==> src/rtl/hires_mem_sched.sv <==
// Purpose: Z80 I/O-port front end for the hires RAM (X/Y address, data, options, optional bulk fill).
// Latency: OUT data -> RAM write in the next cycle; IN data -> rd_rdy three cycles after the strobe.
// Backpressure: none; strobes outside IDLE are dropped, and the fill engine stalls while the Z80 FSM is busy.
// Optional feature: define HIRES_FILL_EN to build the fill engine on port BASE_PORT+4.

module hires_mem_sched #(
    parameter logic [7:0] BASE_PORT = 8'h80
) (
    input  logic        clk,
    input  logic        srst,
    input  logic        io_strobe,
    input  logic [7:0]  port_addr,
    input  logic        port_out,
    input  logic        port_in,
    input  logic [7:0]  din,
    output logic        mem_ce,
    output logic        mem_we,
    output logic        mem_oce,
    output logic [14:0] mem_addr,
    output logic [7:0]  mem_din,
    input  logic [7:0]  mem_dout,
    output logic [7:0]  rd_data,
    output logic        rd_rdy,
    output logic [7:0]  options,
    output logic        busy
);

    localparam logic [7:0] PORT_X    = BASE_PORT;
    localparam logic [7:0] PORT_Y    = BASE_PORT + 8'd1;
    localparam logic [7:0] PORT_DATA = BASE_PORT + 8'd2;
    localparam logic [7:0] PORT_OPT  = BASE_PORT + 8'd3;

    typedef enum logic [2:0] {
        S_IDLE,
        S_WR,
        S_RD1,
        S_RD2,
        S_RD3
    } state_t;

    state_t      state;
    state_t      state_nxt;

    logic [6:0]  x;
    logic [7:0]  y;
    logic [7:0]  wr_byte;
    logic [7:0]  rd_data_q;

    logic        acc;
    logic        wr_x;
    logic        wr_y;
    logic        wr_opt;
    logic        wr_cmd;
    logic        rd_cmd;
    logic        step_x;
    logic        step_y;

`ifdef HIRES_FILL_EN
    localparam logic [7:0] PORT_FILL = BASE_PORT + 8'd4;

    logic [6:0]  fx;
    logic [7:0]  fy;
    logic [7:0]  fill_byte;
    logic        fill_start;
    logic        fill_go;
`endif

    // Port decode: only strobes that land while the FSM is idle are honoured.
    always_comb begin
        acc    = io_strobe && (state == S_IDLE);
        wr_x   = acc && port_out && (port_addr == PORT_X);
        wr_y   = acc && port_out && (port_addr == PORT_Y);
        wr_opt = acc && port_out && (port_addr == PORT_OPT);
        wr_cmd = acc && port_out && (port_addr == PORT_DATA);
        rd_cmd = acc && port_in  && !port_out && (port_addr == PORT_DATA);
    end

    // Auto-step: writes step at the end of WR, reads at the end of RD2; step_n bits gate each axis.
    always_comb begin
        step_x = ((state == S_WR)  && !options[6]) ||
                 ((state == S_RD2) && !options[4]);
        step_y = ((state == S_WR)  && !options[7]) ||
                 ((state == S_RD2) && !options[5]);
    end

    // Address, options, write-data and read-result registers.
    always_ff @(posedge clk) begin
        if (srst) begin
            x         <= 7'd0;
            y         <= 8'd0;
            options   <= 8'hFC;
            wr_byte   <= 8'd0;
            rd_data_q <= 8'd0;
        end else begin
            // x wraps naturally at 128; no clamp to the visible 80 columns
            if (wr_x) begin
                x <= din[6:0];
            end else if (step_x) begin
                x <= options[2] ? (x - 7'd1) : (x + 7'd1);
            end

            if (wr_y) begin
                y <= din;
            end else if (step_y) begin
                y <= options[3] ? (y - 8'd1) : (y + 8'd1);
            end

            if (wr_opt) begin
                options <= din;
            end

            if (wr_cmd) begin
                wr_byte <= din;
            end

            // hold the last read byte once RD3 has passed it through
            if (state == S_RD3) begin
                rd_data_q <= mem_dout;
            end
        end
    end

    // Z80 FSM state register.
    always_ff @(posedge clk) begin
        if (srst) begin
            state <= S_IDLE;
        end else begin
            state <= state_nxt;
        end
    end

    // Z80 FSM next state and RAM port A drive; fill cycles only use idle slots.
    always_comb begin
        state_nxt = state;
        mem_ce    = 1'b0;
        mem_we    = 1'b0;
        mem_oce   = 1'b0;
        mem_addr  = {x, y};
        mem_din   = wr_byte;
        rd_rdy    = 1'b0;
        rd_data   = rd_data_q;

        case (state)
            S_IDLE: begin
                if (wr_cmd) begin
                    state_nxt = S_WR;
                end else if (rd_cmd) begin
                    state_nxt = S_RD1;
                end
`ifdef HIRES_FILL_EN
                if (fill_go) begin
                    mem_ce   = 1'b1;
                    mem_we   = 1'b1;
                    mem_addr = {fx, fy};
                    mem_din  = fill_byte;
                end
`endif
            end
            S_WR: begin
                mem_ce    = 1'b1;
                mem_we    = 1'b1;
                state_nxt = S_IDLE;
            end
            S_RD1: begin
                mem_ce    = 1'b1;
                state_nxt = S_RD2;
            end
            S_RD2: begin
                mem_oce   = 1'b1;
                state_nxt = S_RD3;
            end
            S_RD3: begin
                // RAM output register is valid now; present it alongside the pulse
                rd_rdy    = 1'b1;
                rd_data   = mem_dout;
                state_nxt = S_IDLE;
            end
            default: begin
                state_nxt = S_IDLE;
            end
        endcase
    end

`ifdef HIRES_FILL_EN
    always_comb begin
        fill_start = acc && port_out && (port_addr == PORT_FILL);
        fill_go    = busy && (state == S_IDLE);
    end

    // Fill engine: column-major sweep of fy 0..255 per fx, fx 0..79; holds while the Z80 owns the port.
    always_ff @(posedge clk) begin
        if (srst) begin
            busy      <= 1'b0;
            fx        <= 7'd0;
            fy        <= 8'd0;
            fill_byte <= 8'd0;
        end else if (fill_start) begin
            // a new start always wins, even mid-fill
            busy      <= 1'b1;
            fx        <= 7'd0;
            fy        <= 8'd0;
            fill_byte <= din;
        end else if (fill_go) begin
            if ((fx == 7'd79) && (fy == 8'hFF)) begin
                busy <= 1'b0;
            end else begin
                {fx, fy} <= {fx, fy} + 15'd1;
            end
        end
    end
`else
    assign busy = 1'b0;
`endif

endmodule

==> config.mk <==
export PLATFORM = ihp-sg13g2
export DESIGN_NAME = hires_mem_sched
export DESIGN_NICKNAME = d
export VERILOG_FILES = /design/src/rtl/hires_mem_sched.sv
export SDC_FILE = /design/constraint.sdc
export NUM_CORES = 1
export LEC_CHECK = 0
export ABC_AREA = 1
export BUFFER_PORTS_ARGS = -buffer_cell sg13g2_buf_2
export CAP_MARGIN = 10
export CORE_ASPECT_RATIO = 0.5
export CORE_MARGIN = 24
export CORE_UTILIZATION = 40
export CTS_BUF_LIST = sg13g2_buf_16
export DETAILED_ROUTE_END_ITERATION = 8
export GPL_ROUTABILITY_DRIVEN = 1
export MAX_ROUTING_LAYER = Metal4
export PLACE_DENSITY_LB_ADDON = 0.12
export SLEW_MARGIN = 30
export SYNTH_ARGS = -nofsm -noshare
export SYNTH_HDL_FRONTEND = slang
export SYNTH_SLANG_ARGS = --single-unit
==> constraint.sdc <==
create_clock -name clk -period 1.1 [get_ports clk]
set_input_delay 0 -clock clk [delete_from_list [all_inputs] [get_ports clk]]
set_output_delay 0 -clock clk [all_outputs]
set_load 0.03 [all_outputs]
== Word level (Yosys, flattened, before mapping) ==
Index checks and enable logic that the tools add are counted.
Storage, ports and cells
  bits in latches: 0
  logic and storage cells: 57
  memories kept: 0
  bits in writable memories: 0
  input port bits: 29
  ROM bits: 0
  output and inout bits: 44
  register bits after elaboration: 42
Cells by class
  bitwise operators: 0
  multipliers: 0
  divide/modulo/power cells: 0
  shifts and indexed selects: 0
  equality and inequality tests: 9
  $add $sub $neg: 4
  reductions and logical operators: 24
  order comparisons: 0
  mux-type cells: 14
Operator list (count)
  equality test 8 bit (second input constant): 4
  two-way mux 8 bit: 4
  two-way mux 7 bit: 3
  logical AND 1 bit: 13
  one-hot mux 3 bit (3 select lines): 1
  adder 8 x 1 -> 8 bit (second input constant): 1
  subtractor 8 x 1 -> 8 bit (second input constant): 1
  adder 7 x 1 -> 7 bit (second input constant): 1
  subtractor 7 x 1 -> 7 bit (second input constant): 1
  equality test 3 x 2 -> 1 bit (second input constant): 2
  two-way mux 3 bit: 2
  logical NOT 1 bit: 5
  two-way mux 1 bit: 4
  nonzero test 2 bit: 2
  equality test 3 x 1 -> 1 bit (second input constant): 1
  equality test 3 bit (second input constant): 1
  logical NOT 3 bit: 1
  != test 3 bit (second input constant): 1
  logical OR 1 bit: 2
  OR reduction 2 bit: 1

== Depth between registers and ports, before layout ==
Gate-level depths: netlist of the first run.
  word-level depth: 8
  mapped depth: 12
  gate-level depth less buffers: 12

== Worst setup path before layout of the first run ==
Ideal clock, no wire load.
  path type: reg-to-reg
  start: register state[0]
  end: register x[5]
  clock period less this slack: 1.363 ns
  path buffers: 0
  library setup time: 0.122 ns
  arrival time: 1.241 ns
  data required time: 0.978 ns
  cell stages (with the launch flop): 10
  setup slack: -0.263 ns
  cells stage by stage: dfrbpq_1 -> inv_1 -> nor3_1 -> a22oi_1 -> inv_1 -> nor2_2 -> inv_2 -> o21ai_1 -> nand2b_2 -> a21oi_2
On the way
  word-level cells in the longest chain between the ends: 5
  elaborated cells on any way between the ends: 11
  those cells by class: 2 x eq/ne; 1 x mux; 8 x reduce/logical
Ends and longest elaborated chain
  start, declared: line 41  | state_t state;
  start signal, assigned: line 128  | state <= state_nxt;
  logical NOT 3 bit: line 70  | acc = io_strobe && (state == S_IDLE);
  logical AND 1 bit: line 70
  logical AND 1 bit (2 in a row): line 71  | wr_x = acc && port_out && (port_addr == PORT_X);
  two-way mux 7 bit or nonzero test 2 bit (tied branches)
  end signal, assigned: line 97  | x <= din[6:0];
  end signal, assigned: line 99  | x <= options[2] ? (x - 7'd1) : (x + 7'd1);
  end, declared: line 44  | logic [6:0] x;
Parallel ways exist; a longest one is shown, timed or not.
A chain may end at the register's enable or synchronous reset.

== Final worst setup path of the first run ==
  start: register x[1]
  end: register x[6]
On the way
  word-level cells in the longest chain between the ends: 4
  elaborated cells on any way between the ends: 5
  those cells by class: 2 x add/sub; 3 x mux
Ends and longest elaborated chain
  adder 7 x 1 -> 7 bit or subtractor 7 x 1 -> 7 bit (tied branches): line 99
  two-way mux 7 bit *: line 99
  two-way mux 7 bit *: line 98  | end else if (step_x) begin
  two-way mux 7 bit *: line 96  | if (wr_x) begin
Every way passes the cells marked *; elsewhere a longest branch is shown, timed or not. The select of a mux whose other input is x is not followed.

==> results_dict.tcl, run 1 <==
set metrics [dict create \
    grt_max_degree 9 \
    final_core_util 0.680 \
    slew_viol_final 0 \
    finalHoldViolCount 0 \
    start_kind "flip-flop" \
    critical-path-slowest-cell "dfrbpq_2" \
    cp_max_fo 3 \
    tightest_slew_ns 0.198 \
    max_freq_mhz 826 \
    antenna_found_initial 0 \
    slowest_delay_ns 0.18 \
    dp_hpwl_um 8800 \
    syn_area_per_cell_um2 14.9 \
    first_pass_iters 4 \
    synth_top_area_cell "dfrbpq_1" \
    relSlewSlack 0.921 \
    routed_wirelength_um 11400 \
    violations "negative setup slack" \
    drv_fanout 0 \
    final_antenna_net_count 0 \
    use_metal4 0.00272 \
    p_per_area_mw_per_mm2 569 \
    use_metal3 0.102 \
    seq_area_frac_synth 0.473 \
    cts_tree "built" \
    postPlaceCellArea_mm2 0.00574 \
    fin_crit_ns 1.21 \
    ys_warn_count 1 \
    netlist_instances 293 \
    syn_area_mm2 0.00435 \
    globalRoutemetal2Util 0.164 \
    crit_required_ns 1.13 \
    gp_congestion 0.682 \
    hold_path.class "in -> reg" \
    finalSetupViolCount 33 \
    drv_cap 0 \
    num_tap_cells 0 \
    wl_per_cell_um 22.2 \
    outcome "finished, violations left" \
    ir_drop_v 0.00979 \
    cts-root-buf "buf_16" \
    critical_path_class "reg -> reg" \
    pin_count 73 \
    yosys-top-cells-area "dfrbpq_1 (47%), o21ai_1 (9.0%), a21oi_1 (6.5%)" \
    synth_top_area_frac 0.473 \
    area_growth_pct 56.5 \
    clockBufferDepth 2 \
    cts_sinks 42 \
    drive_above_1_share 0.313 \
    path_cells "xnor2_1, o21ai_1, nand3_1, nand2_2, nand2b_2, nand3_1, nand2_1, o21ai_1, a21oi_1" \
    synth_cell_type_count 30 \
    cts-buffers-inserted 9 \
    fin_skew_ns 0.00743 \
    start_util 0.434 \
    power_w 0.00388 \
    final_area_mm2 0.00681 \
    p_leak_nw 253 \
    cp-end-kind "flip-flop" \
    ys_ff_latch 42 \
    rsz0062_at_grt "yes" \
    core_area_mm2 0.0100 \
    cts_hold_buf 0 \
    dieArea_mm2 0.0238 \
    critPathArrivalTime_ns 1.24 \
    h-tree-depth 3 \
    rows 18 \
    diodes 0 \
    worst_slack_ns -0.110 \
    drt_iter0_drc 160 \
    period_share 1.10 \
    first_global_vias 2769 \
    clock_latency_ns 0.16 \
    busiest_layer "Metal2" \
    die_w_um 196 \
    numPortBuffers 71 \
    overflow 0 \
    gr-usage-all-layers 0.0911 \
    fillers 518 \
    fin_hold_ws_ns 0.0369 \
    clk_pin_slew_ns 0.02 \
    layout.nets 536 \
    grt_pass1_wl_um 17600 \
    vias 2579 \
    drc 0 \
    fp.dieH_um 122 \
    via_per_inst 5.04 \
]
layout make-up:
| class | instances | area [µm²] | area share |
|---|---|---|---|
| timing repair buffer | 172 | 1720 | 0.253 |
| inverter | 44 | 274 | 0.0402 |
| clock inverter | 7 | 38.1 | 0.00559 |
| sequential | 42 | 2070 | 0.304 |
| clock buffer | 9 | 408 | 0.0599 |
| multi-input combinational | 195 | 1980 | 0.291 |
| tie | 43 | 312 | 0.0458 |
where the power goes:
group	internal [W]	switching (W)
combinational	0.0000451	0.0000798
sequential	0.00204	0.000000837
clock	0.00121	0.000505
total	0.00329	0.000586
what timing repair did:
item | CTS | global route
setup endpoints to repair | 28 | 49
pin swaps | 19 | 27
gates resized for setup | 38 | 30
setup buffers | 33 | 11
metal layers:
layer / part of all wire / wire (µm) / vias up
Metal1: - / - / 1397
Metal2: 0.56 / 6330 / 1138
Metal3: 0.42 / 4790 / 44
Metal4: 0.022 / 251 / 0
Metal5: 0 / 0 / -
Yosys cell counts:
cell type,n
dfrbpq_1,42
a21oi_1,31
a21oi_2,1
inv_1,41
nand4_1,2
buf_16,1
a22oi_1,5
nand3_1,12
tiehi,1
buf_8,1
o21ai_1,43
nor3_2,2
nand2_2,5
nor2b_1,3
a221oi_1,7
nor2_2,2
nand2_1,25
tielo,1
nor3_1,5
and3_1,1
buf_4,1
nand2b_2,2
xnor2_1,11
and2_1,1
nor2_1,19
buf_1,4
nand2b_1,9
inv_2,3
buf_2,3
xor2_1,9
state kept, by name, indices dropped and copies added, names as in the netlist:
name,cells
rd_data_q,8
options,8
state,3
x,7
y,8
mem_din,8
final timing paths:
| check | start | to | slack, ns | depth (start not counted) |
|---|---|---|---|---|
| worst max-delay path | x[1]$_SDFFE_PP0P_ | x[6]$_SDFFE_PP0P_ | -0.11 | 9 |
| worst min-delay path | srst | x[0]$_SDFFE_PP0P_ | 0.04 | 2 |
| worst max register to register | x[1]$_SDFFE_PP0P_ | x[6]$_SDFFE_PP0P_ | -0.11 | 9 |
| worst min register to register | mem_din[0]$_SDFFE_PP0P_ | mem_din[0]$_SDFFE_PP0P_ | 0.28 | 2 |
worst max-delay path: cells and delay by family (launching register included):
family                    cells  cell delay, ns
DFF                           1            0.18
xor gates and xnor gates      1            0.12
and+or+nand+nor               5            0.41
AOI/OAI and AO/OA             3            0.36
kinds of logic (layout without fill, tap and decap cells):
family	count (synthesis)	after routing	synth area share
simple gates	88	88	0.175
compound gates	87	87	0.193
buf+inv	54	232	0.0884
flops	42	42	0.473
other cells	2	43	0.00333
xor+xnor	20	20	0.0667
cell usage in the layout (no fill, tap or decap), types with 6 or more instances in the layout:
cell type / netlist / final
a21oi_1: 31 / 24
nand2_2: 5 / 12
inv_2: 3 / 6
buf_8: 1 / 14
buf_4: 1 / 9
a221oi_1: 7 / 7
inv_1: 41 / 42
nand2b_1: 9 / 9
tiehi: 1 / 42
buf_2: 3 / 79
buf_16: 1 / 10
xnor2_1: 11 / 11
dfrbpq_2: 0 / 8
xor2_1: 9 / 9
nor2_1: 19 / 18
a21oi_2: 1 / 8
nand2_1: 25 / 18
nand3_1: 12 / 12
o21ai_1: 43 / 43
dfrbpq_1: 42 / 34
buf_1: 4 / 69
stage by stage:
| step | cells | setup WS [ns] | TNS (ns) |
|---|---|---|---|
| 2_1_floorplan | 334 | -0.123 | -0.248 |
| 3_3_place_gp | 460 | -0.0788 | -0.176 |
| 3_5_place_dp | 460 | -0.0846 | -0.551 |
| 4_1_cts | 508 | -0.0641 | -0.960 |
| 5_1_grt | 512 | -0.277 | -5.24 |
| 6_report | 512 | -0.110 | -1.51 |
No activity file was read; power rests on OpenSTA's default activity.
==> run 2: changes to the inputs <==
--- a/config.mk
+++ b/config.mk
@@ -6,13 +6,12 @@
 export NUM_CORES = 1
 export LEC_CHECK = 0
 export ABC_AREA = 1
-export BUFFER_PORTS_ARGS = -buffer_cell sg13g2_buf_2
-export CAP_MARGIN = 10
 export CORE_ASPECT_RATIO = 0.5
 export CORE_MARGIN = 24
 export CORE_UTILIZATION = 40
 export CTS_BUF_LIST = sg13g2_buf_16
 export DETAILED_ROUTE_END_ITERATION = 8
+export DONT_BUFFER_PORTS = 1
 export GPL_ROUTABILITY_DRIVEN = 1
 export MAX_ROUTING_LAYER = Metal4
 export PLACE_DENSITY_LB_ADDON = 0.12
==> run 2 against run 1 <==
  * The flow finishes with violations (negative hold slack, negative setup slack)
  * Sequential share of layout area rose by 2.0 points
  * Combinational power fell by 31%
  * Final cell count fell by 7.4%
  * Die area did not move
  * Fmax rose by 1.8%
  * First-iteration DRC count fell by 36%
  * Clock power barely moved
  * Sequential power barely moved
  * Register-to-register slack improved by 0.02 ns
  * Count of clock-buffer cells in the layout did not move
  * Core utilization fell by 4.3 points
  * Critical endpoint is now x[1]$_SDFFE_PP0P_
  * Largest power group unchanged
==> results_dict.tcl, run 2 (synthesized netlist as in run 1, its figures left out) <==
set metrics [dict create \
    fin_crit_ns 1.19 \
    area_growth_pct 46.7 \
    path_cells "nor3_2, nand2_2, buf_2, nor3_2, nand2_2, buf_2, nor2_1, a221oi_1, nor2_1" \
    gr-usage-all-layers 0.0838 \
    rsz0062_at_grt "yes" \
    drv_cap 0 \
    pin_count 73 \
    slew_viol_final 0 \
    final_common_cell "buf_1" \
    wl_metal3_um 4630 \
    fin_hold_ws_ns -0.108 \
    tightest_slew_ns 0.223 \
    dieArea_mm2 0.0238 \
    slowest_delay_ns 0.19 \
    num_tap_cells 0 \
    numPortBuffers 0 \
    final_antenna_net_count 0 \
    first_pass_iters 4 \
    core_area_mm2 0.0100 \
    route.metal4.wl_um 147 \
    clock_latency_ns 0.16 \
    max_freq_mhz 841 \
    outcome "finished, violations left" \
    rows 18 \
    vias 2426 \
    overflow 0 \
    period_share 1.08 \
    diodes 0 \
    critical_path_class "reg -> reg" \
    cts-root-buf "buf_16" \
    clk_pin_slew_ns 0.02 \
    cp_max_fo 6 \
    fp.dieH_um 122 \
    cts_sinks 42 \
    worst_slack_ns -0.0892 \
    instances_no_fill 474 \
    cp-end-kind "flip-flop" \
    hold_path.class "in -> reg" \
    metal2_length_um 6170 \
    gp_congestion 0.677 \
    crit_family "simple AND/OR/NAND/NOR gates" \
    ir_drop_v 0.00831 \
    grt_max_degree 28 \
    start_kind "flip-flop" \
    relSlewSlack 0.911 \
    first_global_vias 2442 \
    fillers 525 \
    fin_skew_ns 0.00195 \
    h-tree-depth 3 \
    finalSetupViolCount 21 \
    clockBufferDepth 2 \
    wl_per_cell_um 23.1 \
    final_core_util 0.637 \
    drive_above_1_share 0.167 \
    layout.nets 498 \
    p_per_area_mw_per_mm2 603 \
    critPathArrivalTime_ns 1.22 \
    cts-buffers-inserted 9 \
    start_util 0.434 \
    finalSetupTns_ns -0.765 \
    dp_cells 419 \
    drc 0 \
    die_w_um 196 \
    via_per_inst 5.12 \
    final_cell_mix "buf_1 (99), o21ai_1 (43), inv_1 (42), tiehi (42), dfrbpq_1 (34)" \
    cts_tree "built" \
    drt_iter0_drc 103 \
    critical-path-slowest-cell "dfrbpq_2" \
    finalHoldViolCount 26 \
    grt_pass1_wl_um 15800 \
    drv_fanout 0 \
    dp_hpwl_um 8170 \
    p_leak_nw 273 \
    violations "negative hold slack, negative setup slack" \
    crit_required_ns 1.13 \
    routed_wirelength_um 10900 \
    antenna_found_initial 0 \
    crit_buf_inv 2 \
]
==> run 2: what timing repair did <==
| action | 4_1_cts | 5_1_grt |
|---|---|---|
| endpoints found under the setup margin | 31 | 44 |
| hold buffers | 6 | 1 |
| endpoints found under the hold margin | 33 | 26 |
| resized for setup | 9 | 38 |
| pin swaps | 20 | 29 |
| setup buffers | 17 | 18 |
==> run 2: report_power, final <==
group	switching (W)	internal [W]	total (W)
Sequential	0.00000139	0.00204	0.00204
Combinational	0.0000565	0.0000294	0.0000859
Clock	0.000513	0.00121	0.00172
Total	0.000571	0.00328	0.00385
==> run 2: metal layers <==
metal,GRT usage,vias up,part of all wire
Metal1,-,1315,-
Metal2,0.145,1073,0.56
Metal3,0.100,38,0.42
Metal4,0,0,0.013
Metal5,-,-,0
==> run 2: worst paths after layout <==
check | from | endpoint | slack (ns) | cells past startpoint
worst max-delay path | state[2]$_SDFFE_PP0P_ | x[1]$_SDFFE_PP0P_ | -0.09 | 9
worst min-delay path | srst | y[6]$_SDFFE_PP0P_ | -0.11 | 1
worst max register to register | state[2]$_SDFFE_PP0P_ | x[1]$_SDFFE_PP0P_ | -0.09 | 9
worst min register to register | options[5]$_SDFFE_PP1P_ | options[5]$_SDFFE_PP1P_ | 0.32 | 2
==> run 2: worst register-to-register path, stage by stage (launching register included) <==
cell	delay (ns)
dfrbpq_2	0.19
nor3_2	0.12
nand2_2	0.08
buf_2	0.09
nor3_2	0.12
nand2_2	0.08
buf_2	0.11
nor2_1	0.11
a221oi_1	0.06
nor2_1	0.09
==> run 2: cell type report <==
class,instances,area [µm²],share of cell area
Clock buffer,9,408,0.0639
Clock inverter,7,38.1,0.00597
Multi-Input combinational cell,195,1960,0.307
Inverter,44,274,0.0429
Tie cell,43,312,0.0489
Sequential cell,42,2070,0.325
Timing Repair Buffer,134,1320,0.207
==> run 2: stage by stage <==
stage	hold WS [ns]	power (W)	area [µm²]	worst slack, ns
6_report	-0.108	0.00385	6380	-0.0892
4_1_cts	-0.108	0.00386	6020	-0.0681
2_1_floorplan	0.0995	0.00211	4690	-0.123
5_1_grt	-0.113	0.00395	6380	-0.210
3_5_place_dp	0.0724	0.00211	5330	-0.0673
3_3_place_gp	0.0764	0.00211	5330	-0.0385
